[src/rtl/bcd_entry_pkg.sv]
// Shared types and nibble helpers for the BCD operand-entry block.
// Helpers work on a MAX_DIGITS-wide nibble vector; callers keep the low 4*DIGITS bits.
package bcd_entry_pkg;
  typedef enum logic [1:0] {
    EMPTY = 2'd0,
    ENTRY = 2'd1,
    FULL  = 2'd2,
    SHOWN = 2'd3
  } entry_state_e;

  localparam logic [3:0] BCD_MAX    = 4'd9;
  localparam int         MAX_DIGITS = 16;
  localparam int         MAX_W      = 4*MAX_DIGITS;

  function automatic logic [MAX_W-1:0] nib_shl_ins(input logic [MAX_W-1:0] v,
                                                   input logic [3:0]       d);
    return {v[MAX_W-5:0], d};
  endfunction

  function automatic logic [MAX_W-1:0] nib_shr(input logic [MAX_W-1:0] v);
    return {4'd0, v[MAX_W-1:4]};
  endfunction
endpackage

[src/rtl/bcd_operand_entry_if.sv]
// Keypad/memory control bundle and operand status for bcd_operand_entry.
interface bcd_operand_entry_if #(parameter int DIGITS = 3);
  localparam int W  = 4*DIGITS+1;
  localparam int CW = $clog2(DIGITS+1);

  logic          digit_valid;
  logic [3:0]    digit;
  logic          clear;
  logic          backspace;
  logic          recall;
  logic          mem_store;
  logic [W-1:0]  mem_data;
  logic          sign_load;
  logic          sign_in;
  logic [W-1:0]  value;
  logic [CW-1:0] digit_count;
  logic          full;
  logic          overflow;
  logic          invalid;
  logic [1:0]    state;

  modport master (
    output digit_valid, digit, clear, backspace, recall, mem_store, mem_data,
           sign_load, sign_in,
    input  value, digit_count, full, overflow, invalid, state
  );

  modport slave (
    input  digit_valid, digit, clear, backspace, recall, mem_store, mem_data,
           sign_load, sign_in,
    output value, digit_count, full, overflow, invalid, state
  );
endinterface

[src/rtl/bcd_digit_shifter.sv]
// Combinational shift-left-insert and shift-right candidates for the operand magnitude.
module bcd_digit_shifter
  import bcd_entry_pkg::*;
#(
  parameter int DIGITS = 3
) (
  input  logic [4*DIGITS-1:0] mag,
  input  logic [3:0]          digit,
  output logic [4*DIGITS-1:0] shl,
  output logic [4*DIGITS-1:0] shr
);
  logic [MAX_W-1:0] ext, shl_w, shr_w;

  assign ext   = MAX_W'(mag);
  assign shl_w = nib_shl_ins(ext, digit);
  assign shr_w = nib_shr(ext);
  assign shl   = shl_w[4*DIGITS-1:0];
  assign shr   = shr_w[4*DIGITS-1:0];

  // Bits above the operand width fall off the shift and are discarded.
  if (DIGITS < MAX_DIGITS) begin : g_hi
    logic unused_hi;
    assign unused_hi = ^{shl_w[MAX_W-1:4*DIGITS], shr_w[MAX_W-1:4*DIGITS]};
  end
endmodule

[src/rtl/bcd_operand_entry.sv]
// Signed BCD operand-entry register with digit count, overflow/invalid pulses and entry FSM.
// Define BCD_ENTRY_MEM_EN for an internal memory slot; otherwise recall reads mem_data.
module bcd_operand_entry
  import bcd_entry_pkg::*;
#(
  parameter int DIGITS = 3
) (
  input  logic                clk,
  input  logic                reset,
  bcd_operand_entry_if.slave  bus
);
  localparam int              W       = 4*DIGITS+1;
  localparam int              CW      = $clog2(DIGITS+1);
  localparam logic [CW-1:0]   CNT_MAX = CW'(DIGITS);
  localparam logic [CW-1:0]   CNT_ONE = CW'(1);

  logic [W-1:0]        val_q, val_d, mem_src;
  logic [CW-1:0]       cnt_q, cnt_d, bs_cnt;
  entry_state_e        st_q, st_d;
  logic                ovf_q, ovf_d, inv_q, inv_d;
  logic [4*DIGITS-1:0] shl, shr, dig_only;

  bcd_digit_shifter #(.DIGITS(DIGITS)) u_shift (
    .mag   (val_q[W-2:0]),
    .digit (bus.digit),
    .shl   (shl),
    .shr   (shr)
  );

`ifdef BCD_ENTRY_MEM_EN
  logic [W-1:0] mem_q;
  logic         unused_mem;

  // Stores the pre-update value, so store+clear in one cycle keeps the old operand.
  always_ff @(posedge clk or negedge reset)
    if (!reset)             mem_q <= '0;
    else if (bus.mem_store) mem_q <= val_q;

  assign mem_src    = mem_q;
  assign unused_mem = ^bus.mem_data;
`else
  logic unused_mem;
  assign mem_src    = bus.mem_data;
  assign unused_mem = bus.mem_store;
`endif

  always_comb begin
    val_d    = val_q;
    cnt_d    = cnt_q;
    st_d     = st_q;
    ovf_d    = 1'b0;
    inv_d    = 1'b0;
    bs_cnt   = (st_q == SHOWN) ? CNT_MAX : cnt_q;
    dig_only = '0;
    dig_only[3:0] = bus.digit;

    if (bus.clear) begin
      val_d = {bus.sign_in, {(W-1){1'b0}}};
      cnt_d = '0;
      st_d  = EMPTY;
    end else if (bus.recall) begin
      val_d = mem_src;
      cnt_d = CNT_MAX;
      st_d  = SHOWN;
    end else if (bus.backspace) begin
      if (st_q != EMPTY) begin
        val_d = {val_q[W-1], shr};
        cnt_d = bs_cnt - CNT_ONE;
        st_d  = (bs_cnt == CNT_ONE) ? EMPTY : ENTRY;
      end
    end else if (bus.digit_valid) begin
      if (bus.digit > BCD_MAX) begin
        inv_d = 1'b1;
      end else begin
        case (st_q)
          EMPTY, ENTRY: begin
            val_d = {val_q[W-1], shl};
            cnt_d = cnt_q + CNT_ONE;
            st_d  = (cnt_q == CNT_MAX - CNT_ONE) ? FULL : ENTRY;
          end
          FULL: ovf_d = 1'b1;
          SHOWN: begin
            // A keypress after recall starts a fresh number rather than appending.
            val_d = {val_q[W-1], dig_only};
            cnt_d = CNT_ONE;
            st_d  = (DIGITS == 1) ? FULL : ENTRY;
          end
          default: st_d = EMPTY;
        endcase
      end
    end else if (bus.sign_load) begin
      val_d[W-1] = bus.sign_in;
    end
  end

  always_ff @(posedge clk or negedge reset)
    if (!reset) begin
      val_q <= '0;
      cnt_q <= '0;
      st_q  <= EMPTY;
      ovf_q <= 1'b0;
      inv_q <= 1'b0;
    end else begin
      val_q <= val_d;
      cnt_q <= cnt_d;
      st_q  <= st_d;
      ovf_q <= ovf_d;
      inv_q <= inv_d;
    end

  assign bus.value       = val_q;
  assign bus.digit_count = cnt_q;
  assign bus.full        = (cnt_q == CNT_MAX);
  assign bus.overflow    = ovf_q;
  assign bus.invalid     = inv_q;
  assign bus.state       = st_q;
endmodule

[src/flat_wrapper.sv]
// flat-port wrapper written by rule: the top's interface ports become plain ports
module bcd_operand_entry_flat import bcd_entry_pkg::*;
#(
  parameter int DIGITS = 3
)
  (clk, reset, bus_digit_valid, bus_digit, bus_clear, bus_backspace, bus_recall, bus_mem_store, bus_mem_data, bus_sign_load, bus_sign_in, bus_value, bus_digit_count, bus_full, bus_overflow, bus_invalid, bus_state);
  bcd_operand_entry_if #(.DIGITS(DIGITS)) bus_i ();
  input  logic clk;
  input  logic reset;
  input wire logic [$bits(bus_i.digit_valid)-1:0] bus_digit_valid;
  input wire logic [$bits(bus_i.digit)-1:0] bus_digit;
  input wire logic [$bits(bus_i.clear)-1:0] bus_clear;
  input wire logic [$bits(bus_i.backspace)-1:0] bus_backspace;
  input wire logic [$bits(bus_i.recall)-1:0] bus_recall;
  input wire logic [$bits(bus_i.mem_store)-1:0] bus_mem_store;
  input wire logic [$bits(bus_i.mem_data)-1:0] bus_mem_data;
  input wire logic [$bits(bus_i.sign_load)-1:0] bus_sign_load;
  input wire logic [$bits(bus_i.sign_in)-1:0] bus_sign_in;
  output wire logic [$bits(bus_i.value)-1:0] bus_value;
  output wire logic [$bits(bus_i.digit_count)-1:0] bus_digit_count;
  output wire logic [$bits(bus_i.full)-1:0] bus_full;
  output wire logic [$bits(bus_i.overflow)-1:0] bus_overflow;
  output wire logic [$bits(bus_i.invalid)-1:0] bus_invalid;
  output wire logic [$bits(bus_i.state)-1:0] bus_state;
  assign bus_i.digit_valid = bus_digit_valid;
  assign bus_i.digit = bus_digit;
  assign bus_i.clear = bus_clear;
  assign bus_i.backspace = bus_backspace;
  assign bus_i.recall = bus_recall;
  assign bus_i.mem_store = bus_mem_store;
  assign bus_i.mem_data = bus_mem_data;
  assign bus_i.sign_load = bus_sign_load;
  assign bus_i.sign_in = bus_sign_in;
  assign bus_value = bus_i.value;
  assign bus_digit_count = bus_i.digit_count;
  assign bus_full = bus_i.full;
  assign bus_overflow = bus_i.overflow;
  assign bus_invalid = bus_i.invalid;
  assign bus_state = bus_i.state;
  bcd_operand_entry #(.DIGITS(DIGITS)) u_core (.clk(clk), .reset(reset), .bus(bus_i));
endmodule
[config.mk]
export PLATFORM = asap7
export DESIGN_NAME = bcd_operand_entry_flat
export DESIGN_NICKNAME = d
export VERILOG_FILES = /design/src/rtl/bcd_entry_pkg.sv /design/src/rtl/bcd_operand_entry_if.sv /design/src/rtl/bcd_digit_shifter.sv /design/src/rtl/bcd_operand_entry.sv /design/src/flat_wrapper.sv
export SDC_FILE = /design/constraint.sdc
export NUM_CORES = 1
export LEC_CHECK = 0
export ABC_AREA = 1
export BUFFER_PORTS_ARGS = -buffer_cell BUFx2_ASAP7_75t_R
export CAP_MARGIN = 20
export CELL_PAD_IN_SITES_DETAIL_PLACEMENT = 1
export CELL_PAD_IN_SITES_GLOBAL_PLACEMENT = 2
export CORE_ASPECT_RATIO = 1.1
export CORE_UTILIZATION = 36
export CORNER = BC
export DETAILED_ROUTE_END_ITERATION = 12
export PLACE_DENSITY = 0.87
export RECOVER_POWER = 25
export SLEW_MARGIN = 20
export SYNTH_ARGS = -nofsm -noshare
export SYNTH_HDL_FRONTEND = slang
export SYNTH_HIERARCHICAL = 1
export SYNTH_MINIMUM_KEEP_SIZE = 0
export SYNTH_SLANG_ARGS = --single-unit
[constraint.sdc]
# times in ps, capacitances in fF
create_clock -name clk -period 260 [get_ports clk]
set_clock_uncertainty 5 [all_clocks]
set_input_delay 26 -clock clk [delete_from_list [all_inputs] [get_ports clk]]
set_output_delay 26 -clock clk [all_outputs]
set_load 3 [all_outputs]
Word level (Yosys, flattened, before mapping)

Index checks and enable logic that the tools add are counted.

Add/sub/neg operators: 2
Magnitude comparators: 1
Equality and inequality tests: 10
Muxes and demuxes: 37
Reduce and logical (&&, ||, !) cells: 8

Operators with widths:

| operator                                              | number |
|---|---|
| two-way mux 13 bit                                    | 4 |
| two-way mux 2 bit                                     | 14 |
| two-way mux 12 bit                                    | 2 |
| one-hot mux 12 bit (2 select lines)                   | 1 |
| two-way mux 1 bit                                     | 14 |
| == test 2 bit, second input constant                  | 4 |
| one-hot mux 2 bit (2 select lines)                    | 2 |
| nonzero test 5 bit                                    | 1 |
| == test 2 x 1 -> 1 bit, second input constant         | 2 |
| greater-than comparator 4 bit, second input constant  | 1 |
| inequality test 4 x 2 -> 1 bit, second input constant | 1 |
| inequality test 4 bit, second input constant          | 1 |
| AND reduction 4 bit                                   | 1 |
| nonzero test 4 bit                                    | 1 |
| inequality test 3 x 1 -> 1 bit, second input constant | 1 |
| inequality test 3 x 2 -> 1 bit, second input constant | 1 |
| AND reduction 3 bit                                   | 1 |
| nonzero test 3 bit                                    | 1 |
| adder 2 x 1 -> 2 bit, second input constant           | 1 |
| zero test 2 bit                                       | 1 |
| nonzero test 2 bit                                    | 1 |
| OR reduction 2 bit                                    | 1 |
| subtractor 2 x 1 -> 2 bit, second input constant      | 1 |

Bits in registers: 19
Input bits: 26
Output and inout bits: 20
Logic and storage cells: 64

Longest topological paths before layout

Gate-level depths: netlist (run 1).

Depth in word-level cells: 8
Mapped depth: 8
Mapped depth without buffers: 6

Cells and area by module

Netlist (run 1), hierarchy kept.

Modules (own cells, without submodules):

| module            | times used | cells each | area each (sq um) | sequential area each (sq um) |
|---|---|---|---|---|
| bcd_operand_entry | 1          | 169        | 21.535            | 7.203 |
| bcd_digit_shifter | 1          | 25         | 1.793             | 0.000 |

Worst setup path after synthesis (run 1)

No wires, ideal clock.

Path kind: register to register
Start point: reg u_core.st_q[1], in the netlist u_core/bus.state[1]
End point: reg u_core.cnt_q[0], in the netlist u_core/bus.digit_count[0]
Library setup time: 15.0 ps
Arrival: 148.2 ps
Required time: 240.0 ps
Setup slack: 91.8 ps
Stages on the path, launching flop included: 8
Path buffers: 1
Period minus slack after synthesis: 168.2 ps
Cells stage by stage: DFFASRHQNx1 -> INVx3 -> NAND2x2 -> NAND3x1 -> AND2x4 -> BUFx12f -> NAND2x2 -> OAI21x1

Word-level cells in the longest chain between the ends: 8
Elaborated cells on any way between the ends: 17

RTL lines:

| item                                                             | RTL line                 | source |
|---|---|---|
| start: declaration                                               | bcd_operand_entry.sv:19  | `entry_state_e st_q, st_d;` |
| start signal: assignment                                         | bcd_operand_entry.sv:106 | `st_q <= st_d;` |
| == test 2 x 1 -> 1 bit / zero test 2 bit (equally long branches) | bcd_operand_entry.sv:75  | `case (st_q)` |
| OR reduction 2 bit                                               | bcd_operand_entry.sv:75  |  |
| one-hot mux 2 bit (2 select lines)                               | bcd_operand_entry.sv:75  |  |
| two-way mux 2 bit                                                | bcd_operand_entry.sv:72  | `if (bus.digit > BCD_MAX) begin` |
| two-way mux 2 bit                                                | bcd_operand_entry.sv:71  | `end else if (bus.digit_valid) begin` |
| two-way mux 2 bit                                                | bcd_operand_entry.sv:65  | `end else if (bus.backspace) begin` |
| two-way mux 2 bit                                                | bcd_operand_entry.sv:61  | `end else if (bus.recall) begin` |
| two-way mux 2 bit                                                | bcd_operand_entry.sv:57  | `if (bus.clear) begin` |
| end signal: assignment                                           | bcd_operand_entry.sv:105 | `cnt_q <= cnt_d;` |
| end: declaration                                                 | bcd_operand_entry.sv:18  | `logic [CW-1:0] cnt_q, cnt_d, bs_cnt;` |

Parallel ways exist; a longest one is shown, timed or not. The select of a mux whose other input is x is not followed.
A chain may end at the register's enable or synchronous reset.

Final worst setup path (run 1)

Start point: reg u_core.st_q[0], in the netlist u_core/bus.state[0]
End point: reg u_core.val_q[8], in the netlist u_core/bus.value[8]

Word-level cells in the longest chain between the ends: 8
Elaborated cells on any way between the ends: 14

RTL lines:

| item                                                             | RTL line                 | source |
|---|---|---|
| == test 2 x 1 -> 1 bit / zero test 2 bit (equally long branches) | bcd_operand_entry.sv:75  |  |
| OR reduction 2 bit                                               | bcd_operand_entry.sv:75  |  |
| one-hot mux 12 bit (2 select lines)                              | bcd_operand_entry.sv:75  |  |
| two-way mux 13 bit                                               | bcd_operand_entry.sv:72  |  |
| two-way mux 12 bit                                               | bcd_operand_entry.sv:71  |  |
| two-way mux 13 bit                                               | bcd_operand_entry.sv:65  |  |
| two-way mux 13 bit                                               | bcd_operand_entry.sv:61  |  |
| two-way mux 13 bit                                               | bcd_operand_entry.sv:57  |  |
| end signal: assignment                                           | bcd_operand_entry.sv:104 | `val_q <= val_d;` |
| end: declaration                                                 | bcd_operand_entry.sv:17  | `logic [W-1:0] val_q, val_d, mem_src;` |

Parallel ways exist; a longest one is shown, timed or not. The select of a mux whose other input is x is not followed.

==> impl_metrics.toml, run 1 <==
[outcome]
outcome = "finished, final reports clean"

[worst_setup_path]
critPathLaunchType = "flop"
r2r_setup_slack_ps = 76
cp-endpoint = "u_core/bus.value[8]"
cp-end-kind = "flop"
timing.rr.end = "u_core/bus.value[8]"
arrival_ps = 201
startpoint = "u_core/bus.state[0]"
r2r_start = "u_core/bus.state[0]"
path_class = "flop to flop"
rr_worst_depth = 5
path_max_fanout = 8
required_ps = 277

[floorplanning]
die-area_um2 = 101
die_x_um = 9.68
coreArea_um2 = 61.7
start_util = 0.378
rows = 30
fp.dieH_um = 10.4
boundaryPins = 46

[final_layout]
final_cell_area_um2 = 26.9
drive_gt1_frac = 0.346
insertedDiodeCount = 0
fill_cells = 441
nNetsFinal = 261
seqCellArea_um2 = 7.20
multiInputGateArea_um2 = 11.8
area_growth_pct = 15.4

[sta]
worst_pin_slew_ps = 84.4
whs_ps = 0.638
slew_viol_final = 0
finalSetupViolCount = 0
finalHoldViolCount = 0
fin_crit_ps = 184
setup_tns_ps = 0
rsz0062_at_grt = "false"
relSlewSlack = 0.736
fmax_mhz = 5440
fin_crit_sh = 0.707

[placed_design]
post_dp_cell_area_um2 = 26.6
io_buffers = 44
gp_congestion = 0.513
hpwlAfterDp_um = 360

[synthesis]
synth_top_area_frac = 0.309
synth_common_cells = "27 x INVx1, 26 x BUFx2, 19 x DFFASRHQNx1"
avgSynthCellArea_um2 = 0.120
syn_inst = 194
synth-async-reset-ratio = 1.00
synth_cell_types = 29
yosysMostFrequentCell = "INVx1"
yosysTopAreaCell = "DFFASRHQNx1"
ys_seq_area_frac = 0.309
ys_ff_latch = 19
syn_area_um2 = 23.3
synthTopCellsByArea = "DFFASRHQNx1 31%, OAI21x1 8.5%, BUFx2 8.1%"
synth-main-ff-cell = "DFFASRHQNx1"
synth-warning-count = 34

[global_routing]
grt_max_degree = 20
grt_use_total = 0.0592
grt-ovfl-total = 0
grt_pass1_wl_um = 746
grt_pass1_vias = 1647

[pwr]
total_power_mw = 0.272
combPwrFrac = 0.433
p_per_area_mw_per_mm2 = 10100
power_frac_clock = 0.214
p_int_mw = 0.154
cellLeakagePower_nw = 13.0
peakVddDrop_mv = 1.99
p_sw_frac = 0.432
switching_power_mw = 0.118
p_seq_frac = 0.353

[run]
maxCapViolations = 0

[clocking]
htree_levels = 1
cts-root-buf = "BUFx2"
clock-sinks = 19
tritoncts.num_buffers = 3
clk_pin_slew_ps = 26
postCtsSetupBuffers = 0
clkLatencyLatePin_ps = 35
clockBufferDepth = 2
cts_tree = "built"

[detailed_routing]
wl_m4_um = 44
wirelength_um = 470
vias = 1645
wl_m3_um = 222
ant_nets = 0
dr.pass1.iters = 2
drt_iter0_drc = 28
viasPerCell = 5.60
wl_per_cell_um = 1.60
m2_length_um = 181
drc = 0

[worst_hold_path]
worst_hold_path_type = "input port to flop"
## sequential cells by signal, indices dropped and copies added (netlist names)
signal                  flops
u_core/bus.overflow         1
u_core/bus.invalid          1
u_core/bus.value           13
u_core/bus.digit_count      2
u_core/bus.state            2
## stage by stage
stage / util / worst slack (ps) / instances
3_3_place_gp: 0.430 / 64.2 / 289
5_1_grt: 0.436 / 67.5 / 294
4_1_cts: 0.436 / 75.6 / 294
3_5_place_dp: 0.430 / 65.1 / 289
6_report: 0.436 / 76.1 / 294
2_1_floorplan: - / 91.8 / 215
## worst min path at each step
stage	start	end	slack, ps	cells after the start
after global placement	reset	u_core/bus.value[8]	31	1
after detailed placement	reset	u_core/bus.value[8]	32	1
after global routing	bus_digit[3]	u_core/bus.invalid	0.2	3
after floorplan	reset	u_core/bus.digit_count[0]	4	0
after CTS	bus_digit[3]	u_core/bus.invalid	0.07	3
final	bus_digit[3]	u_core/bus.invalid	0.6	3
## power groups by stage
| stage | Sequential (mW) | Combinational, mW | Clock [mW] |
|---|---|---|---|
| after floorplan | 0.0979 | 0.104 | 0 |
| after global placement | 0.0985 | 0.118 | 0 |
| after detailed placement | 0.0985 | 0.118 | 0 |
| after CTS | 0.0962 | 0.119 | 0.0590 |
| after global routing | 0.0968 | 0.124 | 0.0622 |
| final | 0.0960 | 0.118 | 0.0583 |
## cells by family after synthesis
logic type / Yosys count / share of synthesized area
compound gates: 47 / 0.227
xor+xnor: 1 / 0.00688
buf+inv: 63 / 0.184
flops: 19 / 0.309
other cells: 2 / 0.00375
simple gates: 62 / 0.270
## cells in the final DEF (no fill, tap or decap)
cell	instances
NAND2x2	12
AND5x1	1
AOI21x1	6
BUFx2	49
AO21x1	10
AO22x1	6
INVx4	2
OR4x1	1
XNOR2x2	1
TIEHIx1	19
AND2x4	1
AND2x2	5
OA21x2	5
TIELOx1	4
OR3x1	2
INVx1	27
NOR2x1	16
OAI21x1	17
DFFASRHQNx1	19
AND3x1	8
OAI22x1	1
OA22x2	2
INVx3	1
NAND3x1	1
NAND2x1	15
INVx2	2
BUFx3	1
## what timing repair did
action / CTS / global route
hold buffers: 1 / 0
resized for setup: 0 / 0
hold endpoints to repair: 19 / 0
## critical path: stages, from the launching register on
cell,delay [ps]
DFFASRHQNx1,60
NOR2x1,28
INVx1,31
AND3x1,26
NOR2x1,10
OAI21x1,9
## metal layers
layer  vias to the layer above  part of all wire  GRT usage
M1                         645                 -          -
M2                         899              0.39      0.127
M3                          80              0.47      0.116
M4                          21             0.094     0.0221
M5                           0             0.047     0.0248
M6                           0                 0          0
M7                           -                 0          0
## layout make-up
type	instances	share of cell area
repair buffers	46	0.125
inverters	32	0.0574
multi-input cells	110	0.437
tie cells	23	0.0374
well taps	60	0.0650
clock buffers	4	0.0108
flip-flops and latches	19	0.268
Note: power is estimated with default switching activity, not from simulation.
==> inputs of run 2 (changes only) <==
Settings changed: CORE_UTILIZATION 36 to 30, PLACE_DENSITY 0.87 to 0.77.
Clock period 260 ps to 160 ps, I/O delays scaled along.
==> run 2 against run 1 <==
Effect of this change:
- maximum frequency increased by 8.5%
- global-route usage is 0.17 points lower
- critical endpoint is now u_core/bus.digit_count[1]
- sequential share of layout area decreased by 3.3 points
- setup slack got worse by 86 ps
- the run now ends with negative setup slack unresolved
- critical path type unchanged
==> impl_metrics.toml, run 2 (synthesized netlist as in run 1, its figures left out) <==
[worst_setup_path]
path_class = "flop to flop"
slowest_stage = "DFFASRHQNx1"
cp_slowest_stage_delay_ps = 58
path_max_fanout = 4
critPathLaunchType = "flop"
cp_num_buf_inv = 2
arrival_ps = 188
cp-end-kind = "flop"
required_ps = 178
crit_chain = "INVx3 -> NAND2x2 -> NAND3x1 -> AND2x4 -> BUFx6f -> NAND2x2 -> OAI21x1"
crit_family = "flip-flops"
cpMostUsedCell = "NAND2x2"

[global_routing]
grt_pass1_vias = 1849
grt_use_total = 0.0576
grt_pass1_wl_um = 851
grt_max_degree = 20
grt-ovfl-total = 0

[floorplanning]
die-area_um2 = 117
rows = 33
die_x_um = 10.4
fp.dieH_um = 11.2
start_util = 0.313
boundaryPins = 46
coreArea_um2 = 74.6

[clocking]
clkLatencyLatePin_ps = 35
cts_tree = "built"
clk_pin_slew_ps = 27
cts-root-buf = "BUFx2"
tritoncts.num_buffers = 3
clock-sinks = 19
htree_levels = 1
clockBufferDepth = 2

[pwr]
p_int_mw = 0.316
p_seq_frac = 0.290
peakVddDrop_mv = 4.18
power_frac_clock = 0.251
combPwrFrac = 0.458
p_per_area_mw_per_mm2 = 17100
p_sw_frac = 0.396
switching_power_mw = 0.207
cellLeakagePower_nw = 16.5

[detailed_routing]
vias = 1749
ant_nets = 0
drt_iter0_drc = 26
viasPerCell = 5.32
wl_per_cell_um = 1.64
drc = 0
dr.pass1.iters = 2
wirelength_um = 538

[sta]
fmax_mhz = 5900
fin_crit_sh = 1.06
finalHoldViolCount = 0
worst_pin_slew_ps = 66.6
relSlewSlack = 0.792
setup_tns_ps = -124
rsz0062_at_grt = "true"
fin_crit_ps = 170
finalSetupViolCount = 17
slew_viol_final = 0
setup_ws_ps = -9.54

[final_layout]
nNetsFinal = 290
layout_commonest_cell = "BUFx2"
final_cell_mix = "56 x BUFx2, 25 x INVx1, 19 x DFFASRHQNx1, 19 x TIEHIx1"
final_cell_area_um2 = 30.6
largest_reg_flops = 13
insertedDiodeCount = 0
drive_gt1_frac = 0.445
area_growth_pct = 31.4

[run]
maxCapViolations = 0

[placed_design]
io_buffers = 44
hpwlAfterDp_um = 403
post_dp_cell_area_um2 = 28.2
gp_congestion = 0.516
pre_cts_ws_ps = -5.92

[outcome]
outcome = "finished, violations left"
violations = "negative setup slack"

[worst_hold_path]
worst_hold_path_type = "input port to flop"
## run 2: cell count changes in the layout (fill, tap and decap cells not counted), moves of 5 or more
cell	before	now
NAND2x1	15	10
BUFx2	49	56
NAND2x2	12	17
BUFx6f	0	5
BUFx3	1	13
## run 2: worst reg2reg max path, delay by kind of cell, from the launching register on
kind                   cells  stage delay, ps
AOI/OAI and AO/OA          1               6
DFF                        1              58
and+or+nand+nor            4              57
buffers and inverters      2              32
## run 2: worst paths after layout
check                                          start                   endpoint  slack, ps  cells after the start
worst max-delay path             u_core/bus.state[1]  u_core/bus.digit_count[1]        -10                      7
worst min-delay path                 bus_mem_data[5]        u_core/bus.value[5]        0.8                      4
worst min register to register  u_core/bus.value[11]       u_core/bus.value[11]         47                      3
max in group asynchronous                      reset        u_core/bus.overflow        131                      3
worst max register to register   u_core/bus.state[1]  u_core/bus.digit_count[1]        -10                      7
min in group asynchronous                      reset        u_core/bus.value[8]          3                      3
## run 2: power groups by stage
stage	clock network [mW]	logic, mW	registers, mW
floorplan	0	0.169	0.159
global route	0.139	0.251	0.153
finish	0.132	0.240	0.152
detailed placement	0	0.214	0.159
CTS	0.133	0.233	0.152
global placement	0	0.213	0.159
## run 2: area by class of cell
cell class | instances | area, µm²
sequential | 19 | 7.20
timing repair buffer | 74 | 6.37
clock buffer | 4 | 0.452
timing repair inverter | 1 | 0.0729
tie | 23 | 1.01
inverter | 32 | 1.57
tap | 66 | 1.92
fill | 525 | 43.9
multi-input combinational | 110 | 12.0
## run 2: per-layer routing
metal | wire (µm) | share of wire | vias up | track usage
M2 | 214 | 0.40 | 950 | 0.116
M1 | - | - | 703 | -
M7 | 0 | 0 | - | 0
M5 | 21 | 0.039 | 0 | 0.0196
M6 | 0 | 0 | 0 | 0
M4 | 39 | 0.072 | 22 | 0.0212
M3 | 263 | 0.49 | 74 | 0.123
## run 2: metrics by stage
stage                     utilization  power, mW  std cells  hold slack (ps)
after global placement          0.378      0.371        308             21.5
after CTS                       0.402      0.518        326            0.636
after global routing            0.411      0.543        329            0.123
after detailed placement        0.378      0.373        308             22.0
final                           0.411      0.524        329            0.830
after floorplan                     -      0.328        215            -5.90
## run 2: repair_timing
action	CTS	global route
setup endpoints to repair	18	18
pin swaps	8	15
hold endpoints to repair	25	0
gates cloned	0	1
resized for setup	5	9
hold buffers	11	0
setup buffers	3	2
==> inputs of run 3 (changes only) <==
Settings changed: CELL_PAD_IN_SITES_DETAIL_PLACEMENT 1 to 0, CELL_PAD_IN_SITES_GLOBAL_PLACEMENT 2 to 1, CORE_UTILIZATION 30 to 37.
==> run 3 against run 2 <==
Effect of this change:
- the flow still finishes with violations (negative setup slack)
- clock power about the same
- via count decreased by 1.5%
- combinational power shrank 7%
- sequential share of layout area grew 0.98 points
- register-to-register slack worse by 4 ps
- worst hold slack got worse by 0.41 ps
==> impl_metrics.toml, run 3 (synthesized netlist as in run 1, its figures left out) <==
[floorplanning]
fp.dieH_um = 10.3
die-area_um2 = 98.8
boundaryPins = 46
start_util = 0.384
die_x_um = 9.57
coreArea_um2 = 60.8
rows = 30

[placed_design]
io_buffers = 44
hpwlAfterDp_um = 375
gp_congestion = 0.510

[final_layout]
fill_cells = 385
insertedDiodeCount = 0
nNetsFinal = 287
final_cell_mix = "57 x BUFx2, 25 x INVx1, 19 x DFFASRHQNx1, 19 x TIEHIx1, 17 x OAI21x1"
layout_commonest_cell = "BUFx2"
area_growth_pct = 26.1
drive_gt1_frac = 0.419
largest_reg_flops = 13

[sta]
fmax_mhz = 5760
worst_pin_slew_ps = 65.7
finalHoldViolCount = 0
fin_crit_ps = 174
setup_ws_ps = -13.6
slew_viol_final = 0
finalSetupViolCount = 16
rsz0062_at_grt = "true"
fin_crit_sh = 1.09
relSlewSlack = 0.795
setup_tns_ps = -148

[worst_setup_path]
arrival_ps = 190
r2r_start = "u_core/bus.state[1]"
critPathLaunchType = "flop"
startpoint = "u_core/bus.state[1]"
crit_chain = "BUFx3 -> AOI21x1 -> NOR2x1 -> AOI21x1 -> INVx4 -> OAI21x1"
slowest_stage = "DFFASRHQNx1"
cp_num_buf_inv = 2
cp-end-kind = "flop"
path_class = "flop to flop"
rr_worst_depth = 6
cp_num_cells = 6
cp-endpoint = "u_core/bus.value[1]"
r2r_setup_slack_ps = -14
required_ps = 177
timing.rr.end = "u_core/bus.value[1]"
cp_slowest_stage_delay_ps = 56
crit_family = "flip-flops"
cpMostUsedCell = "AOI21x1"
path_max_fanout = 15

[global_routing]
grt_pass1_wl_um = 778
grt_max_degree = 20
grt-ovfl-total = 0
grt_use_total = 0.0615
grt_pass1_vias = 1739

[detailed_routing]
dr.pass1.iters = 2
drc = 0
wl_per_cell_um = 1.48
wirelength_um = 472
vias = 1722
drt_iter0_drc = 26
viasPerCell = 5.38
ant_nets = 0

[pwr]
peakVddDrop_mv = 4.41
p_per_area_mw_per_mm2 = 17200
cellLeakagePower_nw = 15.2
total_power_mw = 0.506
p_int_mw = 0.307
p_sw_frac = 0.393
power_frac_clock = 0.257
switching_power_mw = 0.199
combPwrFrac = 0.441
p_seq_frac = 0.301

[worst_hold_path]
worst_hold_path_type = "input port to flop"
hold_start = "bus_sign_in"

[clocking]
tritoncts.num_buffers = 3
clockBufferDepth = 2
htree_levels = 1
clk_pin_slew_ps = 28
cts_tree = "built"
cts-root-buf = "BUFx2"
clkLatencyLatePin_ps = 35
clock-sinks = 19

[run]
maxCapViolations = 0

[outcome]
outcome = "finished, violations left"
violations = "negative setup slack"
## run 3: repair_timing
item                                   4_1_cts  5_1_grt
resized for setup                            0        3
endpoints found under the hold margin       23        2
pin swaps                                    1        1
setup endpoints to repair                   18       18
hold buffers                                 9        2
setup buffers                                2        0
## run 3: how the worst min path moves through the flow
| stage | slack (ps) | cells after the start | to |
|---|---|---|---|
| final | 0.4 | 3 | u_core/bus.value[12] |
| after global routing | 0.5 | 4 | u_core/bus.value[6] |
| after CTS | 0.08 | 4 | u_core/bus.value[9] |
| after detailed placement | 21 | 1 | u_core/bus.value[8] |
| after global placement | 21 | 1 | u_core/bus.value[8] |
| after floorplan | -6 | 0 | u_core/bus.digit_count[0] |
## run 3: routing by layer
layer  wire (µm)  track usage
M2           176        0.132
M3           228        0.124
M4            49       0.0234
M5            17       0.0199
M6             0            0
M7             0            0
## run 3: per-stage QoR
stage | worst slack [ps] | std cells | cell area (µm²) | hold slack (ps) | utilization
after detailed placement | -6.23 | 303 | 27.9 | 21.5 | 0.460
after global routing | -15.6 | 320 | 29.4 | 0.504 | 0.484
final | -13.6 | 320 | 29.4 | 0.415 | 0.484
after global placement | -3.58 | 303 | 27.9 | 21.0 | 0.460
after floorplan | -7.88 | 215 | 24.2 | -5.90 | -
after CTS | -11.0 | 318 | 29.2 | 0.0769 | 0.481
## run 3: power groups by stage
stage / Combinational [mW] / Clock, mW / Sequential, mW
finish: 0.223 / 0.130 / 0.153
global placement: 0.211 / 0 / 0.159
CTS: 0.223 / 0.130 / 0.153
global route: 0.234 / 0.136 / 0.153
floorplan: 0.169 / 0 / 0.159
detailed placement: 0.212 / 0 / 0.158
## run 3: worst reg2reg max path: cells and delay by family, from the launching register on
kind,cells,stage delay [ps]
and+or+nand+nor,1,13
DFF,1,56
buffers and inverters,2,39
AOI/OAI and AO/OA,3,47
## run 3: layout make-up
class	instances	area [µm²]	area share
multi-input cells	110	11.8	0.399
flip-flops and latches	19	7.20	0.245
repair buffers	72	5.69	0.193
well taps	60	1.75	0.0595
inverters	32	1.57	0.0535
tie cells	23	1.01	0.0342
clock buffers	4	0.452	0.0154
